**src/rtl/if_stage.sv**
```systemverilog
// Instruction fetch stage: PC, imem req/ready handshake, IF/ID register, one-entry skid buffer.
// Optional IF_STATS_EN adds fetch_count/squash_count outputs.
module if_stage #(
  parameter logic [31:0] RESET_PC = 32'h0000_0000
) (
  input  logic        clk,
  input  logic        reset,
  output logic        imem_req,
  output logic [31:0] imem_addr,
  input  logic        imem_ready,
  input  logic [31:0] imem_rdata,
  input  logic        id_stall,
  input  logic        redirect,
  input  logic [31:0] redirect_pc,
  output logic        ifid_valid,
  output logic [31:0] ifid_instr,
  output logic [31:0] ifid_pc4,
`ifdef IF_STATS_EN
  output logic [31:0] fetch_count,
  output logic [31:0] squash_count,
`endif
  output logic [5:0]  opcode
);

  typedef enum logic [1:0] {
    S_IDLE,
    S_FETCH,
    S_BUF,
    S_DRAIN
  } state_t;

  state_t      r_state;
  state_t      w_state_n;
  logic [31:0] r_pc;
  logic [31:0] r_drain_addr;
  logic        r_ifid_valid;
  logic [31:0] r_ifid_instr;
  logic [31:0] r_ifid_pc4;
  logic [31:0] r_buf_instr;
  logic [31:0] r_buf_pc4;

  logic [31:0] w_pc_n;
  logic [31:0] w_drain_addr_n;
  logic        w_ifid_valid_n;
  logic [31:0] w_ifid_instr_n;
  logic [31:0] w_ifid_pc4_n;
  logic [31:0] w_buf_instr_n;
  logic [31:0] w_buf_pc4_n;
  logic [31:0] w_pc4;
  logic [31:0] w_redirect_pc;
  logic        w_accept;

  assign w_pc4         = r_pc + 32'd4;
  assign w_redirect_pc = redirect_pc & ~32'h3;
  assign w_accept      = !r_ifid_valid || !id_stall;

  assign imem_req   = (r_state == S_FETCH) || (r_state == S_DRAIN);
  assign imem_addr  = (r_state == S_DRAIN) ? r_drain_addr : r_pc;
  assign ifid_valid = r_ifid_valid;
  assign ifid_instr = r_ifid_instr;
  assign ifid_pc4   = r_ifid_pc4;
  assign opcode     = r_ifid_instr[31:26];

  always_comb begin
    w_state_n      = r_state;
    w_pc_n         = r_pc;
    w_drain_addr_n = r_drain_addr;
    w_ifid_valid_n = r_ifid_valid;
    w_ifid_instr_n = r_ifid_instr;
    w_ifid_pc4_n   = r_ifid_pc4;
    w_buf_instr_n  = r_buf_instr;
    w_buf_pc4_n    = r_buf_pc4;
    if (redirect && r_state != S_IDLE) begin
      w_ifid_valid_n = 1'b0;
      w_ifid_instr_n = 32'h0;
      w_pc_n         = w_redirect_pc;
      w_state_n      = S_FETCH;
      // An unanswered request must still be absorbed before refetching
      if (r_state == S_FETCH && !imem_ready) begin
        w_state_n      = S_DRAIN;
        w_drain_addr_n = r_pc;
      end else if (r_state == S_DRAIN && !imem_ready) begin
        w_state_n      = S_DRAIN;
      end
    end else begin
      unique case (r_state)
        S_IDLE: w_state_n = S_FETCH;
        S_FETCH: begin
          if (imem_ready) begin
            w_pc_n = w_pc4;
            if (w_accept) begin
              w_ifid_valid_n = 1'b1;
              w_ifid_instr_n = imem_rdata;
              w_ifid_pc4_n   = w_pc4;
            end else begin
              w_buf_instr_n = imem_rdata;
              w_buf_pc4_n   = w_pc4;
              w_state_n     = S_BUF;
            end
          end else if (w_accept) begin
            w_ifid_valid_n = 1'b0;
            w_ifid_instr_n = 32'h0;
          end
        end
        S_BUF: begin
          if (!id_stall) begin
            w_ifid_valid_n = 1'b1;
            w_ifid_instr_n = r_buf_instr;
            w_ifid_pc4_n   = r_buf_pc4;
            w_state_n      = S_FETCH;
          end
        end
        S_DRAIN: begin
          if (imem_ready) w_state_n = S_FETCH;
        end
        default: w_state_n = S_IDLE;
      endcase
    end
  end

  always_ff @(posedge clk) begin
    if (reset) r_state <= S_IDLE;
    else       r_state <= w_state_n;
  end

  always_ff @(posedge clk) begin
    if (reset) begin
      r_pc         <= RESET_PC;
      r_drain_addr <= 32'h0;
      r_ifid_valid <= 1'b0;
      r_ifid_instr <= 32'h0;
      r_ifid_pc4   <= 32'h0;
      r_buf_instr  <= 32'h0;
      r_buf_pc4    <= 32'h0;
    end else begin
      r_pc         <= w_pc_n;
      r_drain_addr <= w_drain_addr_n;
      r_ifid_valid <= w_ifid_valid_n;
      r_ifid_instr <= w_ifid_instr_n;
      r_ifid_pc4   <= w_ifid_pc4_n;
      r_buf_instr  <= w_buf_instr_n;
      r_buf_pc4    <= w_buf_pc4_n;
    end
  end

`ifdef IF_STATS_EN
  logic        w_fetch_ok;
  logic        w_squash;
  logic [31:0] w_squash_amt;
  logic [31:0] r_fetch_count;
  logic [31:0] r_squash_count;

  assign w_fetch_ok   = (r_state == S_FETCH) && imem_ready && !redirect;
  assign w_squash     = redirect && (r_state != S_IDLE);
  // A held buffer entry is squashed alongside the IF/ID entry
  assign w_squash_amt = {31'h0, r_ifid_valid}
                      + {31'h0, r_state == S_BUF};

  always_ff @(posedge clk) begin
    if (reset) begin
      r_fetch_count  <= 32'h0;
      r_squash_count <= 32'h0;
    end else begin
      if (w_fetch_ok) r_fetch_count <= r_fetch_count + 32'd1;
      if (w_squash)   r_squash_count <= r_squash_count + w_squash_amt;
    end
  end

  assign fetch_count  = r_fetch_count;
  assign squash_count = r_squash_count;
`endif

endmodule

```
**config.mk**
```make
export PLATFORM = asap7
export DESIGN_NAME = if_stage
export DESIGN_NICKNAME = d
export VERILOG_FILES = /design/src/rtl/if_stage.sv
export SDC_FILE = /design/constraint.sdc
export NUM_CORES = 1
export LEC_CHECK = 0
export ABC_AREA = 1
export BUFFER_PORTS_ARGS = -buffer_cell BUFx4_ASAP7_75t_R
export CAP_MARGIN = 20
export CORE_MARGIN = 2.5
export CORE_UTILIZATION = 53
export CORNER = BC
export CTS_CLUSTER_DIAMETER = 25
export CTS_CLUSTER_SIZE = 8
export DETAILED_ROUTE_END_ITERATION = 7
export PLACE_DENSITY = 0.82
export SKIP_LAST_GASP = 1
export SLEW_MARGIN = 20
export SYNTH_ARGS = -nofsm -noshare
export SYNTH_HDL_FRONTEND = slang
export SYNTH_SLANG_ARGS = --single-unit
```
**constraint.sdc**
```tcl
# times in ps, capacitances in fF
create_clock -name clk -period 190 [get_ports clk]
set_clock_uncertainty 10 [all_clocks]
set_input_delay 9.5 -clock clk [delete_from_list [all_inputs] [get_ports clk]]
set_output_delay 9.5 -clock clk [all_outputs]
set_load 2 [all_outputs]
```
==> out/metrics.yaml, run 1 <==
grt_pass1_wl_mm: 6.64
drv_cap: 0
insertion_delay_ps: 66
utilization_pct: 79.2
startpoint: "r_state[0]$_SDFFE_PP0P_"
ir_drop_uv: 12800
rr_worst_depth: 11
gp_congestion: 0.582
coreArea_um2: 274
routedWlPerCell_um: 2.62
drc_errors: 0
worstPathMaxFanout: 7
p_per_area_nw_per_um2: 22400
dp.cells: 1511
slowest_stage: "DFFHQNx1"
endpoint_kind: "primary output"
cts_tree: "built"
io_buffers: 166
grt_pass1_vias: 12200
synth_seq_cells: 187
floorplan.rows: 61
rsz0062_at_grt: "yes"
grt_start_max_net_pins: 51
cts_sinks: 187
synth.distinct_cells: 26
grtUsageTotal_pct: 10.8
syn_area_um2: 148
yosysSeqAreaShare_pct: 36.9
violations: "negative setup slack"
vias: 13700
final_antenna_net_count: 0
n_antenna_cell: 0
r2r-end: "ifid_instr[29]$_SDFFE_PP0P_"
r2r_slack_ps: -47
cts_made_buffers: 17
cp_common_cell: "BUFx6f"
finalCriticalPeriod_ps: 247
drive_gt1_share_pct: 54.7
critPathKind: "reg -> out"
fmax_mhz: 4050
start_util_pct: 54.0
hold_path_depth: 6
crit_required_ps: 171
crit_chain: "BUFx6f > BUFx6f > NOR2x2 > BUFx2 > OA21x2 > BUFx4"
min_period_over_period_pct: 130
clkTransAtPathRegs_ps: 18
synthToLayoutAreaGrowth_pct: 46.7
final_cell_mix: "BUFx2 (236), DFFHQNx1 (185), OA21x2 (171)"
nNetsFinal: 1789
r2r-start: "r_state[1]$_SDFFE_PP0P_"
status: "finished, violations left"
ys_warn_count: 1
hp-class: "in -> reg"
place_worst_setup_slack_ps: -11.1
cts_root_buffer: "BUFx4"
setup_ws_ps: -57.0
postSynthCellCount: 1194
hold_viol_final: 0
critPathArrivalTime_ps: 228
place_hpwl_mm: 2.67
num_io_pins: 173
htreeDepth: 4
clockBufferDepth: 2
layout.cells.non_filler: 1855
avgSynthCellArea_um2: 0.124
total_power_uw: 4850
wl_mm: 4.87
startpoint_type: "register"
max_stage_delay_ps: 45
crit_path_end: "imem_addr[15]"
die-area_um2: 471
final-setup-viol-count: 218
globalRoute.totalOverflow: 0
p_leak_uw: 0.160
fin_setup_tns_ps: -8116
die_width_um: 21.7
die_y_um: 21.7
layout_commonest_cell: "BUFx2"
first_pass_iters: 4
slew_viol_final: 0
drt-initial-drc-count: 293
routed_via_density: 7.40
relSlewSlack_pct: 69.0
tightest_slew_ps: 99.3
## logic make-up (layout without fill, tap and decap cells)
group	after synthesis	after routing	synth area share (%)
AOI/OAI and AO/OA	456	456	33.7
other	1	4	0.0296
buffers and inverters	246	778	9.30
DFF	187	187	36.9
xor gates and xnor gates	15	15	1.63
and+or+nand+nor	289	293	18.5
## worst max-delay path: cells and delay by family (launching register included)
family                 cells  cell delay [ps]
flip-flops                 1               45
AND/OR/NAND/NOR            1               14
AO/OA/AOI/OAI              1               21
buffers and inverters      4               76
## where the power goes
part | internal, uW | switching (uW)
combinational | 939 | 822
sequential | 1690 | 90.9
clock | 583 | 727
total | 3210 | 1640
## how the worst min path moves through the flow
stage | from | endpoint
3_3_place_gp | redirect_pc[22] | r_pc[22]$_SDFFE_PP0P_
4_1_cts | imem_rdata[31] | r_buf_instr[31]$_SDFFE_PP0P_
3_5_place_dp | redirect_pc[22] | r_pc[22]$_SDFFE_PP0P_
6_report | imem_rdata[6] | r_buf_instr[6]$_SDFFE_PP0P_
2_1_floorplan | redirect_pc[22] | r_pc[22]$_SDFFE_PP0P_
5_1_grt | imem_rdata[30] | r_buf_instr[30]$_SDFFE_PP0P_
## routing by layer
| metal | part of all wire, % | global-route usage [%] | wire [um] | vias up |
|---|---|---|---|---|
| M1 | - | - | - | 4969 |
| M2 | 32 | 22.7 | 1560 | 7415 |
| M3 | 52 | 23.4 | 2530 | 1188 |
| M4 | 13 | 4.12 | 635 | 154 |
| M5 | 2.9 | 1.95 | 140 | 0 |
| M6 | 0 | 0 | 0 | 0 |
| M7 | 0 | 0 | 0 | - |
## cells in the mapped netlist
master | n | share of area, %
DFFHQNx1 | 187 | 37
OA21x2 | 171 | 12
INVx1 | 148 | 4.4
NAND2x1 | 148 | 8.8
AOI21x1 | 115 | 9.1
BUFx2 | 80 | 3.9
NOR2x1 | 61 | 3.6
AO21x1 | 58 | 3.4
OAI21x1 | 46 | 3.6
OA211x2 | 36 | 2.8
AND3x1 | 34 | 2.0
AOI22x1 | 21 | 2.1
NAND3x1 | 18 | 2.0
XOR2x2 | 14 | 1.5
AND2x2 | 13 | 0.77
BUFx3 | 12 | 0.71
AO22x1 | 8 | 0.71
INVx2 | 5 | 0.20
NOR3x1 | 5 | 0.54
NOR2x2 | 4 | 0.39
OR2x2 | 4 | 0.24
NAND2x2 | 2 | 0.20
AO31x2 | 1 | 0.16
BUFx4 | 1 | 0.069
TIELOx1 | 1 | 0.030
XNOR2x2 | 1 | 0.11
## repair_timing
item,4_1_cts,5_1_grt
setup buffers,31,21
pin swaps,36,60
endpoints found under the hold margin,135,1
resized for setup,139,122
hold buffers,229,1
gates cloned,29,11
endpoints found under the setup margin,185,218
## per-stage QoR
stage          hold slack, ps  cell area, um^2
2_1_floorplan            3.74              150
3_3_place_gp             22.1              175
3_5_place_dp             22.1              175
4_1_cts                0.0621              209
5_1_grt                 0.247              217
6_report                0.833              217
## registers in the layout (all words and copies together) (netlist names)
name          cells
ifid_instr       32
ifid_pc4         30
ifid_valid        1
r_buf_instr      32
r_buf_pc4        30
r_drain_addr     30
r_pc             30
r_state           2
## area by class of cell
type / count / area [um^2]
multi-input combinational: 764 / 84.5
timing repair buffer: 593 / 60.5
tap: 122 / 3.56
fill: 834 / 57.0
clock buffer: 17 / 3.37
inverter: 153 / 7.10
tie: 4 / 0.175
sequential: 187 / 54.6
clock inverter: 15 / 3.11
(Power assumes the default switching activity.)
==> run 2, diff against run 1 <==
==> constraint.sdc (replaced) <==
# times in ps, capacitances in fF
create_clock -name clk -period 190 [get_ports clk]
set_clock_uncertainty 10 [all_clocks]
set_input_delay 9.5 -clock clk [delete_from_list [all_inputs] [get_ports clk]]
set_output_delay 9.5 -clock clk [all_outputs]
set_load 0.5 [all_outputs]
==> run 2 against run 1 <==
Net effect: the run still ends with negative setup slack unresolved; cell count down 1.1%; sequential power hardly changed; count of clock-buffer cells in the layout grew 7; largest cell class unchanged.
==> out/metrics.yaml, run 2 (synthesized netlist as in run 1, its figures left out) <==
die_width_um: 21.7
cts_root_buffer: "BUFx4"
floorplan.rows: 61
insertion_delay_ps: 64
endpoint_kind: "primary output"
finalCriticalPeriod_ps: 235
die_y_um: 21.7
first_pass_iters: 4
wl_mm: 4.68
final-setup-viol-count: 217
gp_congestion: 0.583
rr_worst_depth: 11
routedWlPerCell_um: 2.55
grt_pass1_wl_mm: 6.82
whs_ps: 2.97
nNetsFinal: 1769
hold_start: "imem_rdata[17]"
fmax_mhz: 4260
drv_cap: 0
p_switching_uw: 1450
die-area_um2: 471
pwr-share-comb_pct: 33.5
io_buffers: 166
place_hpwl_mm: 2.66
htreeDepth: 4
hold_path_depth: 6
ir_drop_uv: 16300
worstPathMaxFanout: 5
hold_viol_final: 0
routed_via_density: 7.30
clockPowerShare_pct: 30.4
cts_made_buffers: 17
globalRoute.totalOverflow: 0
drt-initial-drc-count: 281
final_cell_mix: "BUFx2 (226), DFFHQNx1 (185), OA21x2 (171)"
netSwitchingFraction_pct: 29.4
fin_setup_tns_ps: -5719
coreArea_um2: 274
setup_ws_ps: -44.6
drc_errors: 0
drive_gt1_share_pct: 54.6
min_period_over_period_pct: 123
crit_required_ps: 171
slew_viol_final: 0
slowest_stage: "DFFHQNx2"
cts_sinks: 187
critPathKind: "reg -> out"
p_int_uw: 3480
relSlewSlack_pct: 73.7
start_util_pct: 54.0
vias: 13400
grt_start_max_net_pins: 51
startpoint_type: "register"
n_antenna_cell: 0
clkTransAtPathRegs_ps: 15
critPathArrivalTime_ps: 215
crit_chain: "BUFx6f > NOR2x2 > BUFx3 > NAND2x1 > OA21x2 > BUFx4"
clockBufferDepth: 2
r2r_slack_ps: -37
hp-class: "in -> reg"
violations: "negative setup slack"
cts_tree: "built"
r2r-start: "r_state[0]$_SDFFE_PP0P_"
p_per_area_nw_per_um2: 22900
final_antenna_net_count: 0
max_stage_delay_ps: 46
power_frac_seq_pct: 36.1
layout_commonest_cell: "BUFx2"
rsz0062_at_grt: "yes"
r2r-end: "r_buf_pc4[9]$_SDFFE_PP0P_"
grtUsageTotal_pct: 11.2
synthToLayoutAreaGrowth_pct: 45.7
num_io_pins: 173
status: "finished, violations left"
min_to: "r_buf_instr[17]$_SDFFE_PP0P_"
p_leak_uw: 0.160
grt_pass1_vias: 12200
tightest_slew_ps: 84.3
==> run 2: area by class of cell <==
cell class	instances	area (um^2)
flip-flops and latches	187	54.6
clock inverters	7	0.889
fillers	879	58.5
tie cells	4	0.175
multi-input cells	765	85.2
inverters	153	7.06
well taps	122	3.56
repair buffers	572	58.3
clock buffers	24	5.70
==> run 2: worst max-delay path: cells and delay by family, from the launching register on <==
| family | cells | cell delay [ps] |
|---|---|---|
| DFF | 1 | 46 |
| and+or+nand+nor | 2 | 26 |
| AOI/OAI and AO/OA | 1 | 18 |
| buffers and inverters | 3 | 57 |
==> run 2: metrics by stage <==
stage	setup slack [ps]	std cells	utilization (%)	total power, uW	area, um^2
after floorplan	-21.4	1197	-	2670	150
after global placement	-7.90	1511	63.9	3060	175
after detailed placement	-12.0	1511	63.9	3080	175
after CTS	-39.7	1822	77.1	4830	211
after global routing	-50.1	1834	78.6	5030	215
final	-44.6	1834	78.6	4940	215
==> run 2: how the worst max path moves through the flow <==
| stage | from | end | slack [ps] |
|---|---|---|---|
| detailed placement | r_state[0]$_SDFFE_PP0P_ | ifid_pc4[2]$_SDFFE_PP0P_ | -12 |
| floorplan | r_state[1]$_SDFFE_PP0P_ | r_buf_instr[10]$_SDFFE_PP0P_ | -21 |
| finish | r_state[1]$_SDFFE_PP0P_ | imem_addr[8] | -45 |
| CTS | r_state[1]$_SDFFE_PP0P_ | imem_addr[26] | -40 |
| global route | r_state[1]$_SDFFE_PP0P_ | imem_addr[8] | -50 |
| global placement | r_state[0]$_SDFFE_PP0P_ | ifid_pc4[5]$_SDFFE_PP0P_ | -8 |
==> run 2: repair_timing <==
action | CTS | global route
hold buffers | 215 | 4
cloned | 35 | 7
resized for setup | 175 | 98
hold endpoints to repair | 137 | 5
pin swaps | 63 | 65
endpoints found under the setup margin | 157 | 218
setup buffers | 32 | 14
==> run 2: power groups by stage <==
stage / sequential [uW] / clock (uW) / combinational, uW
3_3_place_gp: 1820 / 0 / 1240
4_1_cts: 1780 / 1490 / 1570
2_1_floorplan: 1820 / 0 / 847
6_report: 1780 / 1500 / 1650
3_5_place_dp: 1820 / 0 / 1250
5_1_grt: 1790 / 1540 / 1710
==> run 2: metal layers <==
metal	vias to the layer above	global-route usage, %	wire [um]
M3	1107	24.4	2440
M2	7194	23.2	1500
M1	4931	-	-
M5	2	2.24	139
M4	158	4.23	608
M6	0	0	0
M7	-	0	0
==> run 3, diff against run 2 <==
--- a/config.mk
+++ b/config.mk
@@ -6,15 +6,17 @@
 export NUM_CORES = 1
 export LEC_CHECK = 0
 export ABC_AREA = 1
+export ABC_CLOCK_PERIOD_IN_PS = 292
 export BUFFER_PORTS_ARGS = -buffer_cell BUFx4_ASAP7_75t_R
 export CAP_MARGIN = 20
 export CORE_MARGIN = 2.5
-export CORE_UTILIZATION = 53
+export CORE_UTILIZATION = 63
 export CORNER = BC
 export CTS_CLUSTER_DIAMETER = 25
 export CTS_CLUSTER_SIZE = 8
 export DETAILED_ROUTE_END_ITERATION = 7
-export PLACE_DENSITY = 0.82
+export GPL_TIMING_DRIVEN = 1
+export PLACE_DENSITY = 0.91
 export SKIP_LAST_GASP = 1
 export SLEW_MARGIN = 20
 export SYNTH_ARGS = -nofsm -noshare
==> constraint.sdc (replaced) <==
# times in ps, capacitances in fF
create_clock -name clk -period 292 [get_ports clk]
set_clock_uncertainty 10 [all_clocks]
set_input_delay 14.6 -clock clk [delete_from_list [all_inputs] [get_ports clk]]
set_output_delay 14.6 -clock clk [all_outputs]
set_load 0.5 [all_outputs]
==> run 3 against run 2 <==
Net effect: the run now ends clean; register-to-register slack better by 45 ps; sequential share of layout area up 3.8 points; critical path depth up 2; utilization up 2.3 points; global-route usage down 0.11 points; first-iteration DRC count up 0.71%; power down 41%; cell count down 9.9%; count of clock-buffer cells in the layout down 5; critical endpoint is now r_buf_instr[18]$_SDFFE_PP0P_.
==> out/metrics.yaml, run 3 (synthesized netlist as in run 1, its figures left out) <==
multi_input_comb_area_um2: 79.7
hp-class: "in -> reg"
grt_pass1_wl_mm: 5.95
grt_start_max_net_pins: 105
relSlewSlack_pct: 47.3
wl_m4_um: 547
final_antenna_net_count: 0
die_width_um: 20.3
hold_start: "imem_rdata[23]"
total_power_uw: 2900
routedWlPerCell_um: 2.36
nNetsFinal: 1597
slowest_stage: "DFFHQNx1"
place_worst_setup_slack_ps: 31.2
final-setup-viol-count: 0
routed_via_density: 7.37
floorplan.rows: 56
grtUsageTotal_pct: 11.1
globalRoute.totalOverflow: 0
finalCriticalPeriod_ps: 284
die-area_um2: 413
grt_pass1_vias: 11200
startpoint_type: "register"
die_y_um: 20.3
r2r-start: "r_state[0]$_SDFFE_PP0P_"
r2r-end: "r_buf_instr[18]$_SDFFE_PP0P_"
min_period_over_period_pct: 97.3
crit_required_ps: 339
drt-m2-wl_mm: 1.21
start_util_pct: 64.0
n_antenna_cell: 0
vias: 12200
critPathKind: "reg -> reg"
cp_top_family: "simple AND/OR/NAND/NOR gates"
p_leak_uw: 0.121
hold_path_depth: 6
drc_errors: 0
startpoint: "r_state[0]$_SDFFE_PP0P_"
nFillCells: 844
hold_viol_final: 0
final_cell_mix: "BUFx2 (213), DFFHQNx1 (187), OA21x2 (171)"
clockBufferDepth: 2
clkTransAtPathRegs_ps: 16
cts_tree: "built"
drv_cap: 0
rsz0062_at_grt: "no"
fmax_mhz: 3520
p_per_area_nw_per_um2: 15500
route.m3.wl_mm: 2.01
utilization_pct: 81.0
coreArea_um2: 231
max_stage_delay_ps: 66
status: "finished clean"
endpoint_kind: "register"
whs_ps: 5.22
worstPathMaxFanout: 75
io_buffers: 166
slew_viol_final: 0
critPathArrivalTime_ps: 331
setup_ws_ps: 7.81
ff_latch_area_um2: 54.5
synthToLayoutAreaGrowth_pct: 26.5
r2r_slack_ps: 8
cts_resized: 0
wl_mm: 3.91
first_pass_iters: 4
insertion_delay_ps: 66
drive_gt1_share_pct: 44.9
drt-initial-drc-count: 283
cts_sinks: 187
rr_worst_depth: 8
tightest_slew_ps: 169
num_io_pins: 173
fin_setup_tns_ps: 0
ir_drop_uv: 6500
cts_root_buffer: "BUFx4"
critPathBufInv: 2
crit_chain: "NOR2x2 > NAND2x2 > NOR2x2 > NAND2x2 > BUFx6f > OA21x2 > BUFx2 > OA21x2"
gp_congestion: 0.579
htreeDepth: 4
place_hpwl_mm: 2.36
min_to: "ifid_instr[23]$_SDFFE_PP0P_"
cts_made_buffers: 17
layout_commonest_cell: "BUFx2"
[run 3: how the worst max path moves through the flow]
stage / depth (start not counted) / to / slack [ps]
2_1_floorplan: 9 / r_buf_instr[10]$_SDFFE_PP0P_ / 74
3_3_place_gp: 7 / r_buf_instr[29]$_SDFFE_PP0P_ / 34
3_5_place_dp: 7 / r_buf_instr[8]$_SDFFE_PP0P_ / 31
4_1_cts: 5 / imem_addr[16] / 2
5_1_grt: 8 / r_buf_instr[18]$_SDFFE_PP0P_ / 4
6_report: 8 / r_buf_instr[18]$_SDFFE_PP0P_ / 8
[run 3: layer usage]
layer / GRT usage, % / up-vias / share of wire, %
M1: - / 4589 / -
M2: 22.0 / 6463 / 31
M3: 24.2 / 980 / 51
M4: 4.66 / 150 / 14
M5: 2.77 / 0 / 3.6
M6: 0 / 0 / 0
M7: 0 / - / 0
[run 3: layout make-up]
type                            instances  share of cell area [%]
Multi-Input combinational cell        760                    42.6
Tie cell                                4                  0.0935
Timing Repair Buffer                  405                    18.9
Inverter                              153                    3.62
Clock inverter                         13                    1.61
Sequential cell                       187                    29.1
Clock buffer                           19                    2.27
Tap cell                              112                    1.75
[run 3: through the flow]
stage | cells | cell area, um^2
3_3_place_gp | 1403 | 164
4_1_cts | 1647 | 187
6_report | 1653 | 187
5_1_grt | 1653 | 187
2_1_floorplan | 1197 | 148
3_5_place_dp | 1403 | 164
[run 3: worst min-delay path, stage by stage]
cell,delay [ps]
BUFx2,10
BUFx4,17
BUFx2,13
AND3x1,11
AO21x1,12
OA21x2,16
[run 3: power by group]
| group | internal [uW] | total [uW] | switching (uW) | leakage, uW |
|---|---|---|---|---|
| registers | 1100 | 1160 | 64.9 | 0.0306 |
| logic | 438 | 833 | 396 | 0.0848 |
| clock network | 459 | 909 | 450 | 0.00548 |
[run 3: timing repair]
action,4_1_cts,5_1_grt
hold buffers,212,1
setup buffers,0,5
endpoints found under the hold margin,111,1
endpoints found under the setup margin,0,22
